### src/rtl/uart_rx.sv
// rtl/uart_rx.sv - 16x-oversampled UART receiver with show-ahead receive FIFO
// and sticky parity, framing and overflow error flags.
module uart_rx #(
  parameter int UART_DATA_WIDTH        = 8,
  parameter int UART_RX_FIFO_DEPTH     = 8,
  parameter int UART_RX_FIFO_PTR_WIDTH = 4
) (
  input  logic                       PCLK,
  input  logic                       PRESETN,
  input  logic                       rx_baud_pulse,
  input  logic                       UART_RX,
  input  logic                       rx_data_reg_rd,
  input  logic                       data_bits,
  input  logic                       parity_en,
  input  logic                       parity_odd0_even1,
  input  logic                       rx_err_clr,
  output logic [UART_DATA_WIDTH-1:0] rx_data,
  output logic                       rx_ready,
  output logic                       parity_err,
  output logic                       framing_err,
  output logic                       overflow_err
);

  localparam int BW     = $clog2(UART_DATA_WIDTH);
  localparam int ADDR_W = UART_RX_FIFO_PTR_WIDTH - 1;
  localparam logic [BW-1:0] LAST8 = BW'(UART_DATA_WIDTH - 1);
  localparam logic [BW-1:0] LAST7 = BW'(UART_DATA_WIDTH - 2);

  typedef enum logic [2:0] {S_IDLE, S_START, S_DATA, S_PARITY, S_STOP} state_t;

  state_t                       r_state;
  logic                         r_rx_meta;
  logic                         r_rxs;
  logic                         r_armed;
  logic [3:0]                   r_tick;
  logic [BW-1:0]                r_bit_cnt;
  logic [UART_DATA_WIDTH-1:0]   r_shift;
  logic                         r_bits8;
  logic                         r_par_en;
  logic                         r_par_even;
  logic                         r_bad;
  logic                         r_parity_err;
  logic                         r_framing_err;
  logic                         r_overflow_err;
  logic [UART_RX_FIFO_PTR_WIDTH-1:0] r_wr_ptr;
  logic [UART_RX_FIFO_PTR_WIDTH-1:0] r_rd_ptr;
  logic [UART_DATA_WIDTH-1:0]   r_mem [UART_RX_FIFO_DEPTH];

  logic w_tick_end;
  logic w_mid_bit;
  logic w_par_exp;
  logic w_perr_set;
  logic w_ferr_set;
  logic w_push;
  logic w_empty;
  logic w_full;
  logic w_pop;
  logic w_wr;
  logic w_ovf_set;

  assign w_tick_end = rx_baud_pulse && (r_tick == 4'd15);
  assign w_mid_bit  = rx_baud_pulse && (r_tick == 4'd7);
  assign w_par_exp  = r_par_even ? (^r_shift) : ~(^r_shift);
  assign w_perr_set = (r_state == S_PARITY) && w_tick_end && (r_rxs != w_par_exp);
  assign w_ferr_set = (r_state == S_STOP) && w_tick_end && !r_rxs;
  assign w_push     = (r_state == S_STOP) && w_tick_end && r_rxs && !r_bad;

  always_ff @(posedge PCLK or negedge PRESETN) begin
    if (!PRESETN) begin
      r_rx_meta <= 1'b1;
      r_rxs     <= 1'b1;
    end else begin
      r_rx_meta <= UART_RX;
      r_rxs     <= r_rx_meta;
    end
  end

  always_ff @(posedge PCLK or negedge PRESETN) begin
    if (!PRESETN) begin
      r_state    <= S_IDLE;
      r_armed    <= 1'b0;
      r_tick     <= '0;
      r_bit_cnt  <= '0;
      r_shift    <= '0;
      r_bits8    <= 1'b1;
      r_par_en   <= 1'b0;
      r_par_even <= 1'b0;
      r_bad      <= 1'b0;
    end else begin
      if (rx_baud_pulse) r_tick <= r_tick + 4'd1;
      case (r_state)
        S_IDLE: begin
          // A line stuck low after a bad stop bit must go high before the next start counts
          if (rx_baud_pulse) begin
            if (!r_armed) begin
              r_armed <= r_rxs;
            end else if (!r_rxs) begin
              r_state <= S_START;
              r_tick  <= '0;
            end
          end
        end
        S_START: begin
          if (w_mid_bit) begin
            if (!r_rxs) begin
              r_state    <= S_DATA;
              r_tick     <= '0;
              r_bit_cnt  <= '0;
              r_shift    <= '0;
              r_bad      <= 1'b0;
              r_bits8    <= data_bits;
              r_par_en   <= parity_en;
              r_par_even <= parity_odd0_even1;
            end else begin
              r_state <= S_IDLE;
              r_armed <= 1'b0;
            end
          end
        end
        S_DATA: begin
          if (w_tick_end) begin
            r_shift[r_bit_cnt] <= r_rxs;
            r_bit_cnt          <= r_bit_cnt + 1'b1;
            if (r_bit_cnt == (r_bits8 ? LAST8 : LAST7))
              r_state <= r_par_en ? S_PARITY : S_STOP;
          end
        end
        S_PARITY: begin
          if (w_tick_end) begin
            if (w_perr_set) r_bad <= 1'b1;
            r_state <= S_STOP;
          end
        end
        S_STOP: begin
          if (w_tick_end) begin
            if (!r_rxs) r_bad <= 1'b1;
            r_state <= S_IDLE;
            r_armed <= 1'b0;
          end
        end
        default: begin
          r_state <= S_IDLE;
          r_armed <= 1'b0;
        end
      endcase
    end
  end

  assign w_empty   = (r_wr_ptr == r_rd_ptr);
  assign w_full    = (r_wr_ptr[ADDR_W-1:0] == r_rd_ptr[ADDR_W-1:0]) &&
                     (r_wr_ptr[ADDR_W] != r_rd_ptr[ADDR_W]);
  assign w_pop     = rx_data_reg_rd && !w_empty;
  // A pop on the same edge frees the slot the write lands in
  assign w_wr      = w_push && (!w_full || w_pop);
  assign w_ovf_set = w_push && w_full && !w_pop;

  always_ff @(posedge PCLK or negedge PRESETN) begin
    if (!PRESETN) begin
      r_wr_ptr <= '0;
      r_rd_ptr <= '0;
    end else begin
      if (w_wr)  r_wr_ptr <= r_wr_ptr + 1'b1;
      if (w_pop) r_rd_ptr <= r_rd_ptr + 1'b1;
    end
  end

  always_ff @(posedge PCLK) begin
    if (w_wr) r_mem[r_wr_ptr[ADDR_W-1:0]] <= r_shift;
  end

  always_ff @(posedge PCLK or negedge PRESETN) begin
    if (!PRESETN) begin
      r_parity_err   <= 1'b0;
      r_framing_err  <= 1'b0;
      r_overflow_err <= 1'b0;
    end else begin
      r_parity_err   <= w_perr_set ? 1'b1 : (rx_err_clr ? 1'b0 : r_parity_err);
      r_framing_err  <= w_ferr_set ? 1'b1 : (rx_err_clr ? 1'b0 : r_framing_err);
      r_overflow_err <= w_ovf_set  ? 1'b1 : (rx_err_clr ? 1'b0 : r_overflow_err);
    end
  end

  assign rx_ready     = !w_empty;
  assign rx_data      = w_empty ? '0 : r_mem[r_rd_ptr[ADDR_W-1:0]];
  assign parity_err   = r_parity_err;
  assign framing_err  = r_framing_err;
  assign overflow_err = r_overflow_err;

endmodule

### config.mk
export PLATFORM = asap7
export DESIGN_NAME = uart_rx
export DESIGN_NICKNAME = d
export VERILOG_FILES = /design/src/rtl/uart_rx.sv
export SDC_FILE = /design/constraint.sdc
export NUM_CORES = 1
export LEC_CHECK = 0
export ABC_AREA = 1
export BUFFER_PORTS_ARGS = -buffer_cell BUFx2_ASAP7_75t_R
export CAP_MARGIN = 25
export CORE_MARGIN = 1
export CORE_UTILIZATION = 30
export CORNER = BC
export CTS_CLUSTER_SIZE = 20
export DETAILED_ROUTE_END_ITERATION = 10
export PLACE_DENSITY = 0.43
export SLEW_MARGIN = 30
export SYNTH_ARGS = -nofsm -noshare
export SYNTH_HDL_FRONTEND = slang
export SYNTH_SLANG_ARGS = --single-unit
### constraint.sdc
# times in ps, capacitances in fF
create_clock -name PCLK -period 320 [get_ports PCLK]
set_clock_uncertainty 15 [all_clocks]
set_input_delay 32 -clock PCLK [delete_from_list [all_inputs] [get_ports PCLK]]
set_output_delay 32 -clock PCLK [all_outputs]
set_load 0.5 [all_outputs]
# After elaboration in Yosys (flattened, before gate mapping)
# Memory sizes are Yosys's and may differ from the RTL's.
# Cells that the tools add are included.
dict set report word_totals {
  register_bits 36
  memories 1
  latch_bits 0
  in_bits 9
  ramBits 64
  out_inout_bits 12
  rom_bits 0
  word_cells 132
}
# memory depth width rd rd_ports_with_merged_regs wr line
set memory_table {}
lappend memory_table {r_mem 8 8 1 0 1 47} ;# logic [UART_DATA_WIDTH-1:0] r_mem [UART_RX_FIFO_DEPTH];
dict set report classes {
  muxes 50
  eq_ne 23
  n_reduce_logical 33
  shift 0
  addsub 4
  div_mod_pow 0
  magnitude_cmp 2
  n_bitwise 3
  multipliers 0
}
# operator n
set op_table {}
lappend op_table {{$mux 3} 12}
lappend op_table {{$mux 8} 4}
lappend op_table {{$ne 2x2->1 const B} 12}
lappend op_table {{$mux 1} 20}
lappend op_table {{$mux 4} 5}
lappend op_table {{$pmux 8 s2} 1}
lappend op_table {{$pmux 3 s5} 1}
lappend op_table {{$logic_and 1x1->1} 14}
lappend op_table {{$add 4x1->4 const B} 3}
lappend op_table {{$bwmux 8} 1}
lappend op_table {{$pmux 4 s2} 1}
lappend op_table {{$reduce_and 8->1} 1}
lappend op_table {{$reduce_bool 2->1} 4}
lappend op_table {{$reduce_xor 8->1} 1}
lappend op_table {{$reduce_and 7->1} 1}
lappend op_table {{$eq 3x2->1 const B} 2}
lappend op_table {{$eq 3x3->1} 2}
lappend op_table {{$pmux 3 s2} 1}
lappend op_table {{$logic_not 1->1} 5}
lappend op_table {{$reduce_and 5->1} 1}
lappend op_table {{$eq 4x3->1 const B} 1}
lappend op_table {{$eq 4x4->1} 1}
lappend op_table {{$eq 4x4->1 const B} 1}
lappend op_table {{$lt 3x4->1 const B} 1}
lappend op_table {{16 further kinds} 19}

# Depth between registers and ports, before layout
# Gate-level depths: netlist of the first run.
dict set report logic_depth {
  ltp_word 8
  mapped_depth 12
}

# Least setup slack after synthesis of the first run
# No wires, ideal clock.
dict set report synth_timing {
  path_type {register to register}
  startpoint {reg r_state[2]}
  endpoint {mem r_mem[5][3]}
  path_slack_ps 75.5
  required_time_ps 293.8
  arrival_time_ps 218.3
  stages_incl_launch_ff 11
  path_cell_list {DFFASRHQNx1 INVx2 AND3x1 AND3x1 NAND2x2 NOR2x2 BUFx6f NAND2x2 BUFx6f OAI21x1 OAI21x1}
}
dict set report synth_between {
  elab_chain_cells 7
}
# element line
set synth_lines {}
lappend synth_lines {{start: declaration} 31} ;# state_t r_state;
lappend synth_lines {{start signal: assignment} 125} ;# r_state <= r_par_en ? S_PARITY : S_STOP;
lappend synth_lines {{$eq 3x3->1} 66} ;# assign w_push = (r_state == S_STOP) && w_tick_end && r_rxs && !r_bad;
lappend synth_lines {{$logic_and 1x1->1 (3 in series)} 66}
lappend synth_lines {{$logic_and 1x1->1} 154} ;# assign w_wr = w_push && (!w_full || w_pop);
lappend synth_lines {{$mux 1} 168} ;# if (w_wr) r_mem[r_wr_ptr[ADDR_W-1:0]] <= r_shift;
lappend synth_lines {{$mux 1 (not written as such)} 168}
lappend synth_lines {{end: declaration} 47}
# No other way between the ends.

# Worst setup path after layout of the first run
dict set report layout_timing {
  startpoint {reg r_rd_ptr[0]}
  endpoint {out rx_data[6]}
}
dict set report layout_between {
  elab_chain_cells 2
}
# element line
set layout_lines {}
lappend layout_lines {{start: declaration} 46} ;# logic [UART_RX_FIFO_PTR_WIDTH-1:0] r_rd_ptr;
lappend layout_lines {{start signal: assignment} 163} ;# if (w_pop) r_rd_ptr <= r_rd_ptr + 1'b1;
lappend layout_lines {{$mem_v2 8x8 or $eq 4x4->1 (tied branches)} n/a}
lappend layout_lines {{$mux 8 *} 184} ;# assign rx_data = w_empty ? '0 : r_mem[r_rd_ptr[ADDR_W-1:0]];
lappend layout_lines {{end: declaration} 17} ;# output logic [UART_DATA_WIDTH-1:0] rx_data,
# Every way passes the cells marked *; elsewhere a longest branch is shown, timed or not.

==> results of run 1 <==
area by class of cell:
class                      instances  share of cell area [%]
clock inverter                     6                    1.19
inverter                          81                    4.06
sequential                       100                    35.6
timing repair buffer              66                    5.70
clock buffer                      10                    1.27
tie                               36                    1.74
tap                              120                    3.86
multi-input combinational        415                    46.6
worst max-delay path by stage:
stage                      from          end  cells past startpoint
floorplan            r_state[2]  r_mem[5][3]                     10
global placement    r_rd_ptr[1]   rx_data[2]                      7
detailed placement  r_rd_ptr[1]   rx_data[2]                      7
CTS                 r_rd_ptr[0]   rx_data[3]                      7
global route        r_rd_ptr[0]   rx_data[2]                      7
finish              r_rd_ptr[0]   rx_data[6]                      7
cells in the mapped netlist (all sizes together):
master / n
NOR3: 2
AO32: 2
AO221: 7
BUF: 42
OR4: 33
DFFASRHQN: 36
DFFHQN: 64
OR3: 1
OAI21: 58
XNOR2: 7
AND2: 2
NAND3: 7
AND4: 2
AND3: 33
NOR2: 59
AO21: 93
OA21: 3
AOI21: 5
AOI211: 1
NAND2: 76
TIEHI: 1
OA211: 10
INV: 81
XOR2: 13
OAI22: 1
worst reg2reg max path, stage delays in order (launching register included):
cell and delay (ps):
DFFASRHQNx1 52, INVx2 14, AND3x1 33, AND3x1 30
NAND2x2 11, NOR2x2 14, BUFx3 30, NAND2x2 29
NOR2x1 15, AO21x1 13
routing by layer:
layer	up-vias	GRT usage [%]	routed length, um
M1	2223	-	-
M2	3151	14.9	762
M3	157	13.2	912
M4	22	1.35	75
M5	0	1.17	23
M6	0	0	0
M7	-	0	0
power groups by stage:
stage          logic (uW)  clock network, uW  registers, uW
2_1_floorplan         738                  0            560
3_3_place_gp          851                  0            588
3_5_place_dp          851                  0            588
4_1_cts               879                303            565
5_1_grt               933                314            563
6_report              887                294            559
repair_timing:
action	CTS	global route
endpoints found under the hold margin	45	4
pin swaps	0	0
setup buffers	2	3
resized for setup	2	0
hold buffers	20	1
setup endpoints to repair	8	7
logic make-up (layout without fill, tap and decap cells):
kind of cell | count (synthesis) | count (layout)
simple gates | 215 | 215
other cells | 1 | 36
xor+xnor | 20 | 20
buf+inv | 123 | 163
flops | 100 | 100
compound gates | 180 | 180
stage by stage:
stage	hold slack, ps	util (%)	instance area, um2
final	3.21	34.1	90.7
after global routing	1.53	34.1	90.7
after CTS	0.161	34.0	90.4
after global placement	15.9	32.5	86.5
after floorplan	-8.79	-	83.1
after detailed placement	16.9	32.5	86.5
registers in the layout, indices dropped and copies added (netlist names), 3 cells and up:
| register | flops |
|---|---|
| r_bit_cnt | 3 |
| r_wr_ptr | 4 |
| r_state | 3 |
| r_shift | 8 |
| r_rd_ptr | 4 |
| r_mem | 64 |
| r_tick | 4 |
==> results.tsv, run 1 <==
metric	value	unit
Synth top area share	22.9	%
nets	718	
grt total ovfl	0	
largest net degree at the start of global routing	34	
worst-skew pair later-pin latency	53	ps
hold path endpoint	r_tick[0]	
synthesized area per cell	0.128	um2
crit path time final	294	ps
Sequential Area	32.3	um2
Reg clk slew, reported paths	25	ps
peak supply drop	0.00702	V
Sinks on Clock Net	100	
Residual DRC	0	
Hold Crit Class	in2reg	
sequential share of power	32.2	%
commonest non-fill, non-tap cells in the layout	AO21x1 (93), INVx1 (75), NAND2x1 (70)	
CP Capture Type	output pin	
Internal Power	1020	uW
status	finished clean	
post-synthesis to final-layout area growth	11.3	%
Logic pwr share	51.0	%
Yosys top cell by area	DFFHQNx1	
# port buffers	20	
first-pass GRT wire length	2.75	mm
Area contributors post-synth	DFFHQNx1 (23%), DFFASRHQNx1 (17%), AO21x1 (10%), OAI21x1 (8.3%), NAND2x1 (7.5%)	
XOR/XNOR share of the synthesized area	3.93	%
fin. max-slew vios	0	
sw power	720	uW
Synth Instances	639	
synthesized area	81.5	um2
die area	342	um2
Adder-Cell Fraction of Synth Area	0	%
clk buf depth	2	
DR iter-0 viols	125	
WHS Path Cells	5	
CP top delay family	flip-flops	
setup_tns	0	ps
WS Path Type	reg2out	
Slowest cell on crit path	DFFASRHQNx1	
initial core utilization	30.7	%
Pre-antenna DRT Iters	4	
sequential cell area fraction in the yosys report	39.6	%
sum of buffers and inverters on the critical path	3	
Fill cells	1287	
vias in the first global route	5161	
DR WL/cell	2.13	um
fin crit share	91.8	%
area of the core	266	um2
root buffer cell	BUFx4	
MaxCap Viol Count	0	
complex-gate fraction of the synthesized area	22.7	%
antenna cells	0	
GR Util All Layers	6.33	%
# setup viols final	0	
Seq cells post-synth	100	
setup ws final	26.2	ps
Switching Fraction	41.4	%
CP cell instances	INVx1 > BUFx3 > AO21x1 > OA211x2 > NAND2x1 > AND3x1 > BUFx2	
Worst Path Required	273	ps
placed insts	792	
worst reg2reg path depth	9	
PD cells	19200	nW/um2
width of the die	18.5	um
via count	5553	
simple-gate share of the synthesized area	25.1	%
synth warn	1	
DR vias/cell	6.66	
HPWL Detailed	1.27	mm
IO Pins	21	
Rows	60	
CP startpoint kind	flip-flop	
Critical R2R Launch	r_state[2]	
Netlist cell types	35	
RSZ-0062 raised after global routing	no	
largest family of logic cells by synthesized area	simple AND/OR/NAND/NOR gates	
Finished Layout Cells	834	
f_max	3400	MHz
Detail Route Antenna Nets	0	
Worst slew margin	64.9	%
share of layout cells above drive strength 1	18.8	%
Arrival @ worst endpoint	247	ps
Total Wirelength	1.77	mm
Power, Total	1740	uW
global placement routability congestion	0.534	
Die Height	18.5	um
Reg2Reg Setup Slack	56	ps
Critical Path Max Stage Delay	60	ps
largest fanout on the critical path	23	
area taken by multi-input logic gates	42.3	um2
Clk pwr share	16.9	%
htree depth	3	
hold wc startpoint	rx_baud_pulse	
clock tree from TritonCTS	built	
Final Hold Vio Count	0	
Tightest Pin Transition	112	ps
Setup WS pre-CTS	46.0	ps
reg2reg end	r_mem[3][5]	
most common cell after layout, fill and taps aside	AO21x1	
CTS buffer count	9	
Pleak	0.0518	uW
Power figures use the tool's default switching activity.
==> run 2, diff against run 1 <==
- CORE_MARGIN: 1 -> 2
- GPL_ROUTABILITY_DRIVEN: not set -> 0
==> run 2 against run 1 <==
Effect of this change:
- design area is 0.31% lower
- first-iteration DRC count shrank 4.0%
- sequential cell count unchanged
- combinational power decreased by 2%
- sequential power is 0.7% higher
- fmax is 4.1% lower
- sequential share of layout area rose by 0.11 points
- routed wire length unchanged
- die area up 23%
- worst setup slack got worse by 12 ps
- global-route usage fell by 1.1 points
- critical path type unchanged
==> results.tsv, run 2 (synthesized netlist as in run 1, its figures left out) <==
metric	value	unit	change
htree depth	3		unchanged
via count	5502		was 5553
Reg clk slew, reported paths	23	ps	was 25 ps
PD cells	19700	nW/um2	was 19200 nW/um2
crit path to	rx_data[7]		was rx_data[6]
GR Util All Layers	5.20	%	was 6.33%
vias in the first global route	5133		was 5161
initial core utilization	30.7	%	unchanged
# setup viols final	0		unchanged
peak supply drop	0.00616	V	was 0.00702 V
area of the core	266	um2	unchanged
fin crit share	95.7	%	was 91.8%
nets	713		was 718
largest fanout on the critical path	10		was 23
# port buffers	20		unchanged
CP startpoint	r_rd_ptr[0]		unchanged
DR iter-0 viols	120		was 125
root buffer cell	BUFx4		unchanged
HPWL Detailed	1.30	mm	was 1.27 mm
reg2reg end	r_shift[3]		was r_mem[3][5]
Final Cell Area	90.5	um2	was 90.7 um2
status	finished clean		unchanged
crit path time final	306	ps	was 294 ps
clock tree from TritonCTS	built		unchanged
placed instance area	86.4	um2	was 86.5 um2
worst reg2reg path depth	7		was 9
CP startpoint kind	flip-flop		unchanged
setup_tns	0	ps	unchanged
share of layout cells above drive strength 1	18.3	%	was 18.8%
CP cell instances	BUFx3 > AO21x1 > AO21x1 > OA211x2 > NAND2x1 > AND3x1 > BUFx2		was INVx1 > BUFx3 > AO21x1 > OA211x2 > NAND2x1 > AND3x1 > BUFx2
grt M4 use	1.18	%	was 1.35%
commonest non-fill, non-tap cells in the layout	AO21x1 (93), INVx1 (74), NAND2x1 (70)		was AO21x1 (93), INVx1 (75), NAND2x1 (70)
Reg2Reg Setup Slack	56	ps	about the same
Worst Path Required	273	ps	about the same
setup ws final	13.7	ps	was 26.2 ps
width of the die	20.5	um	was 18.5 um
clk buf depth	2		unchanged
Total Wirelength	1.77	mm	unchanged
CP Capture Type	output pin		unchanged
MaxCap Viol Count	0		unchanged
most common cell after layout, fill and taps aside	AO21x1		unchanged
die area	420	um2	was 342 um2
DR WL M4	93	um	was 75 um
Fill cells	1258		was 1287
DR vias/cell	6.64		was 6.66
Pre-antenna DRT Iters	4		unchanged
fin. max-slew vios	0		unchanged
WS Path Type	reg2out		unchanged
IO Pins	21		unchanged
Hold Crit Class	in2reg		unchanged
Detail Route Antenna Nets	0		unchanged
crit-path most repeated cell	AO21x1		
Rows	60		unchanged
Slowest cell on crit path	DFFASRHQNx1		unchanged
WL M2	753	um	was 762 um
post-synthesis to final-layout area growth	10.9	%	was 11.3%
Arrival @ worst endpoint	259	ps	was 247 ps
grt total ovfl	0		unchanged
Tightest Pin Transition	115	ps	was 112 ps
M3 Resource Use GR	11.0	%	was 13.2%
Global Route M2 Usage	11.9	%	was 14.9%
first-pass GRT wire length	2.76	mm	was 2.75 mm
worst-skew pair later-pin latency	51	ps	was 53 ps
CTS buffer count	9		unchanged
largest net degree at the start of global routing	34		unchanged
Die Height	20.5	um	was 18.5 um
Critical Path Max Stage Delay	66	ps	was 60 ps
Setup WS pre-CTS	39.7	ps	was 46.0 ps
RSZ-0062 raised after global routing	no		unchanged
Final Hold Vio Count	0		unchanged
Critical R2R Launch	r_state[0]		was r_state[2]
f_max	3270	MHz	was 3400 MHz
Worst slew margin	64.1	%	was 64.9%
Pleak	0.0521	uW	was 0.0518 uW
antenna cells	0		unchanged
global route hottest layer	M2		unchanged
Residual DRC	0		unchanged
number of flip-flops in the largest register	64		unchanged
DR WL/cell	2.14	um	was 2.13 um
WL M3	895	um	was 912 um
Sinks on Clock Net	100		unchanged
run 2: cell types whose count changed in the layout (fill, tap and decap cells not counted), sizes merged:
cell / change
CKINVDC: -2
INV: -3
run 2: worst min-delay path by stage:
| stage | to | start | cells after the start | slack [ps] |
|---|---|---|---|---|
| 2_1_floorplan | r_bits8 | PRESETN | 0 | -9 |
| 3_3_place_gp | r_rxs | r_rx_meta | 1 | 16 |
| 3_5_place_dp | r_rxs | r_rx_meta | 1 | 17 |
| 4_1_cts | r_tick[0] | rx_baud_pulse | 5 | 0.7 |
| 5_1_grt | r_tick[0] | rx_baud_pulse | 5 | 0.5 |
| 6_report | r_tick[0] | rx_baud_pulse | 5 | 3 |
run 2: critical path: cells and delay by family, from the launching register on:
family | cells | cell delay [ps]
buffers and inverters | 2 | 45
flip-flops | 1 | 66
AO/OA/AOI/OAI | 3 | 66
AND/OR/NAND/NOR | 2 | 29
run 2: through the flow:
step                      instances  utilization (%)  total power (uW)  hold WS [ps]
after floorplan                 674                -              1300         -8.79
after global placement          791             32.5              1440          16.3
after detailed placement        791             32.5              1440          17.2
after CTS                       829             34.0              1800         0.720
after global routing            829             34.0              1860         0.518
final                           829             34.0              1780          3.35
run 2: final cells by class:
cell class	count	area, um2	area share [%]
repair buffers	61	4.81	5.32
flip-flops and latches	100	32.3	35.7
well taps	120	3.50	3.87
multi-input cells	415	42.3	46.7
clock buffers	15	2.22	2.45
inverters	81	3.70	4.09
tie cells	36	1.57	1.74
clock inverters	1	0.0875	0.0967
run 2: power breakdown:
group          switching (uW)  total [uW]  internal, uW
clock                     168         346           179
combinational             478         873           396
sequential               56.5         563           507
total                     702        1780          1080
run 2: metal layers:
layer  part of all wire [%]  up-vias
M7                        0        -
M4                      5.2       19
M6                        0        0
M3                       50      182
M5                      1.7        0
M1                        -     2213
M2                       42     3088
run 2: what timing repair did:
action / in CTS / in global routing
gates resized for setup: 3 / 0
endpoints found under the hold margin: 45 / 0
hold buffers: 20 / 0
setup buffers: 2 / 0
setup endpoints to repair: 8 / 0
==> run 3, diff against run 2 <==
- ABC_AREA: 1 -> not set
==> run 3 against run 2 <==
Effect of this change:
- clock power shrank 13%
- hold slack lost 2.8 ps
- power shrank 6.3%
- sequential power grew 1%
==> results.tsv, run 3 <==
metric	value	unit	change
ys flop type	DFFHQNx1		unchanged
CP Capture Type	output pin		unchanged
largest family of logic cells by synthesized area	simple AND/OR/NAND/NOR gates		unchanged
Pre-antenna DRT Iters	4		unchanged
Seq cells post-synth	100		unchanged
PD cells	19200	nW/um2	was 19700 nW/um2
largest net degree at the start of global routing	66		was 34
XOR/XNOR share of the synthesized area	5.26	%	was 3.93%
placed instance area	83.6	um2	was 86.4 um2
nets	658		was 713
worst-skew pair later-pin latency	51	ps	about the same
width of the die	20.3	um	was 20.5 um
GR Util All Layers	5.09	%	was 5.20%
Final Hold Vio Count	0		unchanged
Yosys top cell by area	DFFHQNx1		unchanged
vias in the first global route	4830		was 5133
HPWL Detailed	1.18	mm	was 1.30 mm
CP startpoint kind	flip-flop		unchanged
htree depth	3		unchanged
CP cell instances	BUFx6f > NAND2x1 > OA211x2 > OR3x1 > AND3x1 > BUFx2		was BUFx3 > AO21x1 > AO21x1 > OA211x2 > NAND2x1 > AND3x1 > BUFx2
RSZ-0062 raised after global routing	no		unchanged
Worst Path Required	273	ps	about the same
Worst slew margin	54.4	%	was 64.1%
Hold Crit Class	in2async		was in2reg
Critical Path Max Stage Delay	52	ps	was 66 ps
setup_tns	0	ps	unchanged
post-synthesis to final-layout area growth	9.68	%	was 10.9%
Detail Route Antenna Nets	0		unchanged
Netlist cell types	31		was 35
synthesized area	79.5	um2	was 81.5 um2
peak supply drop	0.00702	V	was 0.00616 V
Rows	59		was 60
clk buf depth	2		unchanged
sw power	617	uW	was 702 uW
Switching Fraction	36.9	%	was 39.3%
sequential cell area fraction in the yosys report	40.6	%	was 39.6%
Die Height	20.3	um	was 20.5 um
WS Path Type	reg2out		unchanged
Arrival @ worst endpoint	268	ps	was 259 ps
complex-gate fraction of the synthesized area	20.9	%	was 22.7%
Tightest Pin Transition	146	ps	was 115 ps
Reg clk slew, reported paths	24	ps	was 23 ps
Logic pwr share	47.7	%	was 49.0%
synth warn	1		unchanged
# port buffers	20		unchanged
Power, Total	1670	uW	was 1780 uW
commonest non-fill, non-tap cells in the layout	DFFHQNx1 (64), INVx1 (61), AOI21x1 (60)		was AO21x1 (93), INVx1 (74), NAND2x1 (70)
crit path time final	315	ps	was 306 ps
Clk pwr share	18.1	%	was 19.4%
antenna cells	0		unchanged
die area	411	um2	was 420 um2
fin. max-slew vios	0		unchanged
synthesized area per cell	0.135	um2	was 0.128 um2
simple-gate share of the synthesized area	24.7	%	was 25.1%
grt total ovfl	0		unchanged
Residual DRC	0		unchanged
CTS buffer count	9		unchanged
IO Pins	21		unchanged
Slowest cell on crit path	DFFASRHQNx1		unchanged
CP startpoint	r_rd_ptr[0]		unchanged
initial core utilization	30.8	%	was 30.7%
Internal Power	1050	uW	was 1080 uW
Sinks on Clock Net	100		unchanged
Reg2Reg Setup Slack	33	ps	was 56 ps
count leader, synth	DFFHQNx1		was AO21x1
largest fanout on the critical path	65		was 10
f_max	3180	MHz	was 3270 MHz
Synth Instances	590		was 639
setup ws final	5.38	ps	was 13.7 ps
Critical R2R Launch	r_tick[0]		was r_state[0]
first-pass GRT wire length	2.65	mm	was 2.76 mm
area of the core	258	um2	was 266 um2
Pleak	0.0544	uW	was 0.0521 uW
DR WL/cell	2.20	um	was 2.14 um
# setup viols final	0		unchanged
most common cell after layout, fill and taps aside	DFFHQNx1		was AO21x1
root buffer cell	BUFx4		unchanged
fin crit share	98.3	%	was 95.7%
Setup WS pre-CTS	36.9	ps	was 39.7 ps
DR iter-0 viols	151		was 120
clock tree from TritonCTS	built		unchanged
Synth top area share	23.5	%	was 22.9%
MaxCap Viol Count	0		unchanged
Area contributors post-synth	DFFHQNx1 (23%), DFFASRHQNx1 (17%), AOI21x1 (8.8%), NAND2x1 (6.2%), OA211x2 (5.3%)		was DFFHQNx1 (23%), DFFASRHQNx1 (17%), AO21x1 (10%), OAI21x1 (8.3%), NAND2x1 (7.5%)
Adder-Cell Fraction of Synth Area	0	%	unchanged
DR vias/cell	6.75		was 6.64
sequential share of power	34.2	%	was 31.6%
number of flip-flops in the largest register	64		unchanged
via count	5212		was 5502
ys async rst share	36.0	%	unchanged
Final Cell Area	87.2	um2	was 90.5 um2
share of layout cells above drive strength 1	33.8	%	was 18.3%
Synth top cells by count	DFFHQNx1 (64), INVx1 (62), AOI21x1 (60)		was AO21x1 (93), INVx1 (76), NAND2x1 (70)
Total Wirelength	1.70	mm	was 1.77 mm
status	finished clean		unchanged
[run 3: cell count changes after synthesis, moves of 23 or more]
cell and delta:
AO21x1 -70, AOI21x1 +55, OAI21x1 -51, NOR2x1 -50, AND2x2 +39, OR3x1 +28, OA211x2 +26, AND2x4 +24
OR4x1 -23
[run 3: worst paths after layout]
| check | to | cells after the start |
|---|---|---|
| max | rx_data[0] | 6 |
| min | r_state[0] | 3 |
| max reg2reg | r_wr_ptr[3] | 4 |
| min reg2reg | r_rxs | 1 |
| max in group asynchronous | r_shift[1] | 4 |
| min in group PCLK | parity_err | 5 |
[run 3: cell families (layout without fill, tap and decap cells)]
kind of cell | after synthesis | in the layout
other | 1 | 36
flip-flops | 100 | 100
AND/OR/NAND/NOR | 203 | 203
AO/OA/AOI/OAI | 150 | 150
XOR/XNOR | 26 | 26
buffers and inverters | 110 | 139
[run 3: what timing repair did]
item,4_1_cts,5_1_grt
gates cloned,0,0
endpoints found under the setup margin,8,1
setup buffers,0,2
resized for setup,1,0
hold endpoints to repair,43,0
hold buffers,21,0
[run 3: routing by layer]
metal | GRT usage (%) | vias to the layer above | routed length, um
M7 | 0 | - | 0
M6 | 0 | 0 | 0
M5 | 1.22 | 0 | 35
M4 | 1.06 | 28 | 66
M3 | 10.2 | 167 | 838
M2 | 12.2 | 2971 | 760
M1 | - | 2046 | -
[run 3: power groups by stage]
| stage | clock network, uW | registers [uW] | logic (uW) |
|---|---|---|---|
| floorplan | 0 | 568 | 686 |
| global placement | 0 | 589 | 789 |
| detailed placement | 0 | 589 | 788 |
| CTS | 311 | 572 | 800 |
| global route | 323 | 576 | 840 |
| finish | 302 | 570 | 798 |
[run 3: area by class of cell]
class / count / area (um2)
repair buffers: 60 / 4.71
clock inverters: 6 / 0.554
flip-flops and latches: 100 / 32.3
tie cells: 36 / 1.57
multi-input cells: 379 / 40.4
inverters: 63 / 2.81
well taps: 118 / 3.44
fillers: 1233 / 171
clock buffers: 10 / 1.36
[run 3: stage by stage]
step                      hold WS, ps  utilization [%]  cells
after floorplan                 -8.79                -    625
after detailed placement         17.2             32.4    733
final                           0.530             33.8    772
after CTS                       0.921             33.7    770
after global placement           16.7             32.4    733
after global routing            0.549             33.8    772
[run 3: critical path: cells and delay by family, from the launching register on]
kind | cells | cell delay [ps]
AO/OA/AOI/OAI | 1 | 23
buffers and inverters | 2 | 39
flip-flops | 1 | 52
AND/OR/NAND/NOR | 3 | 61
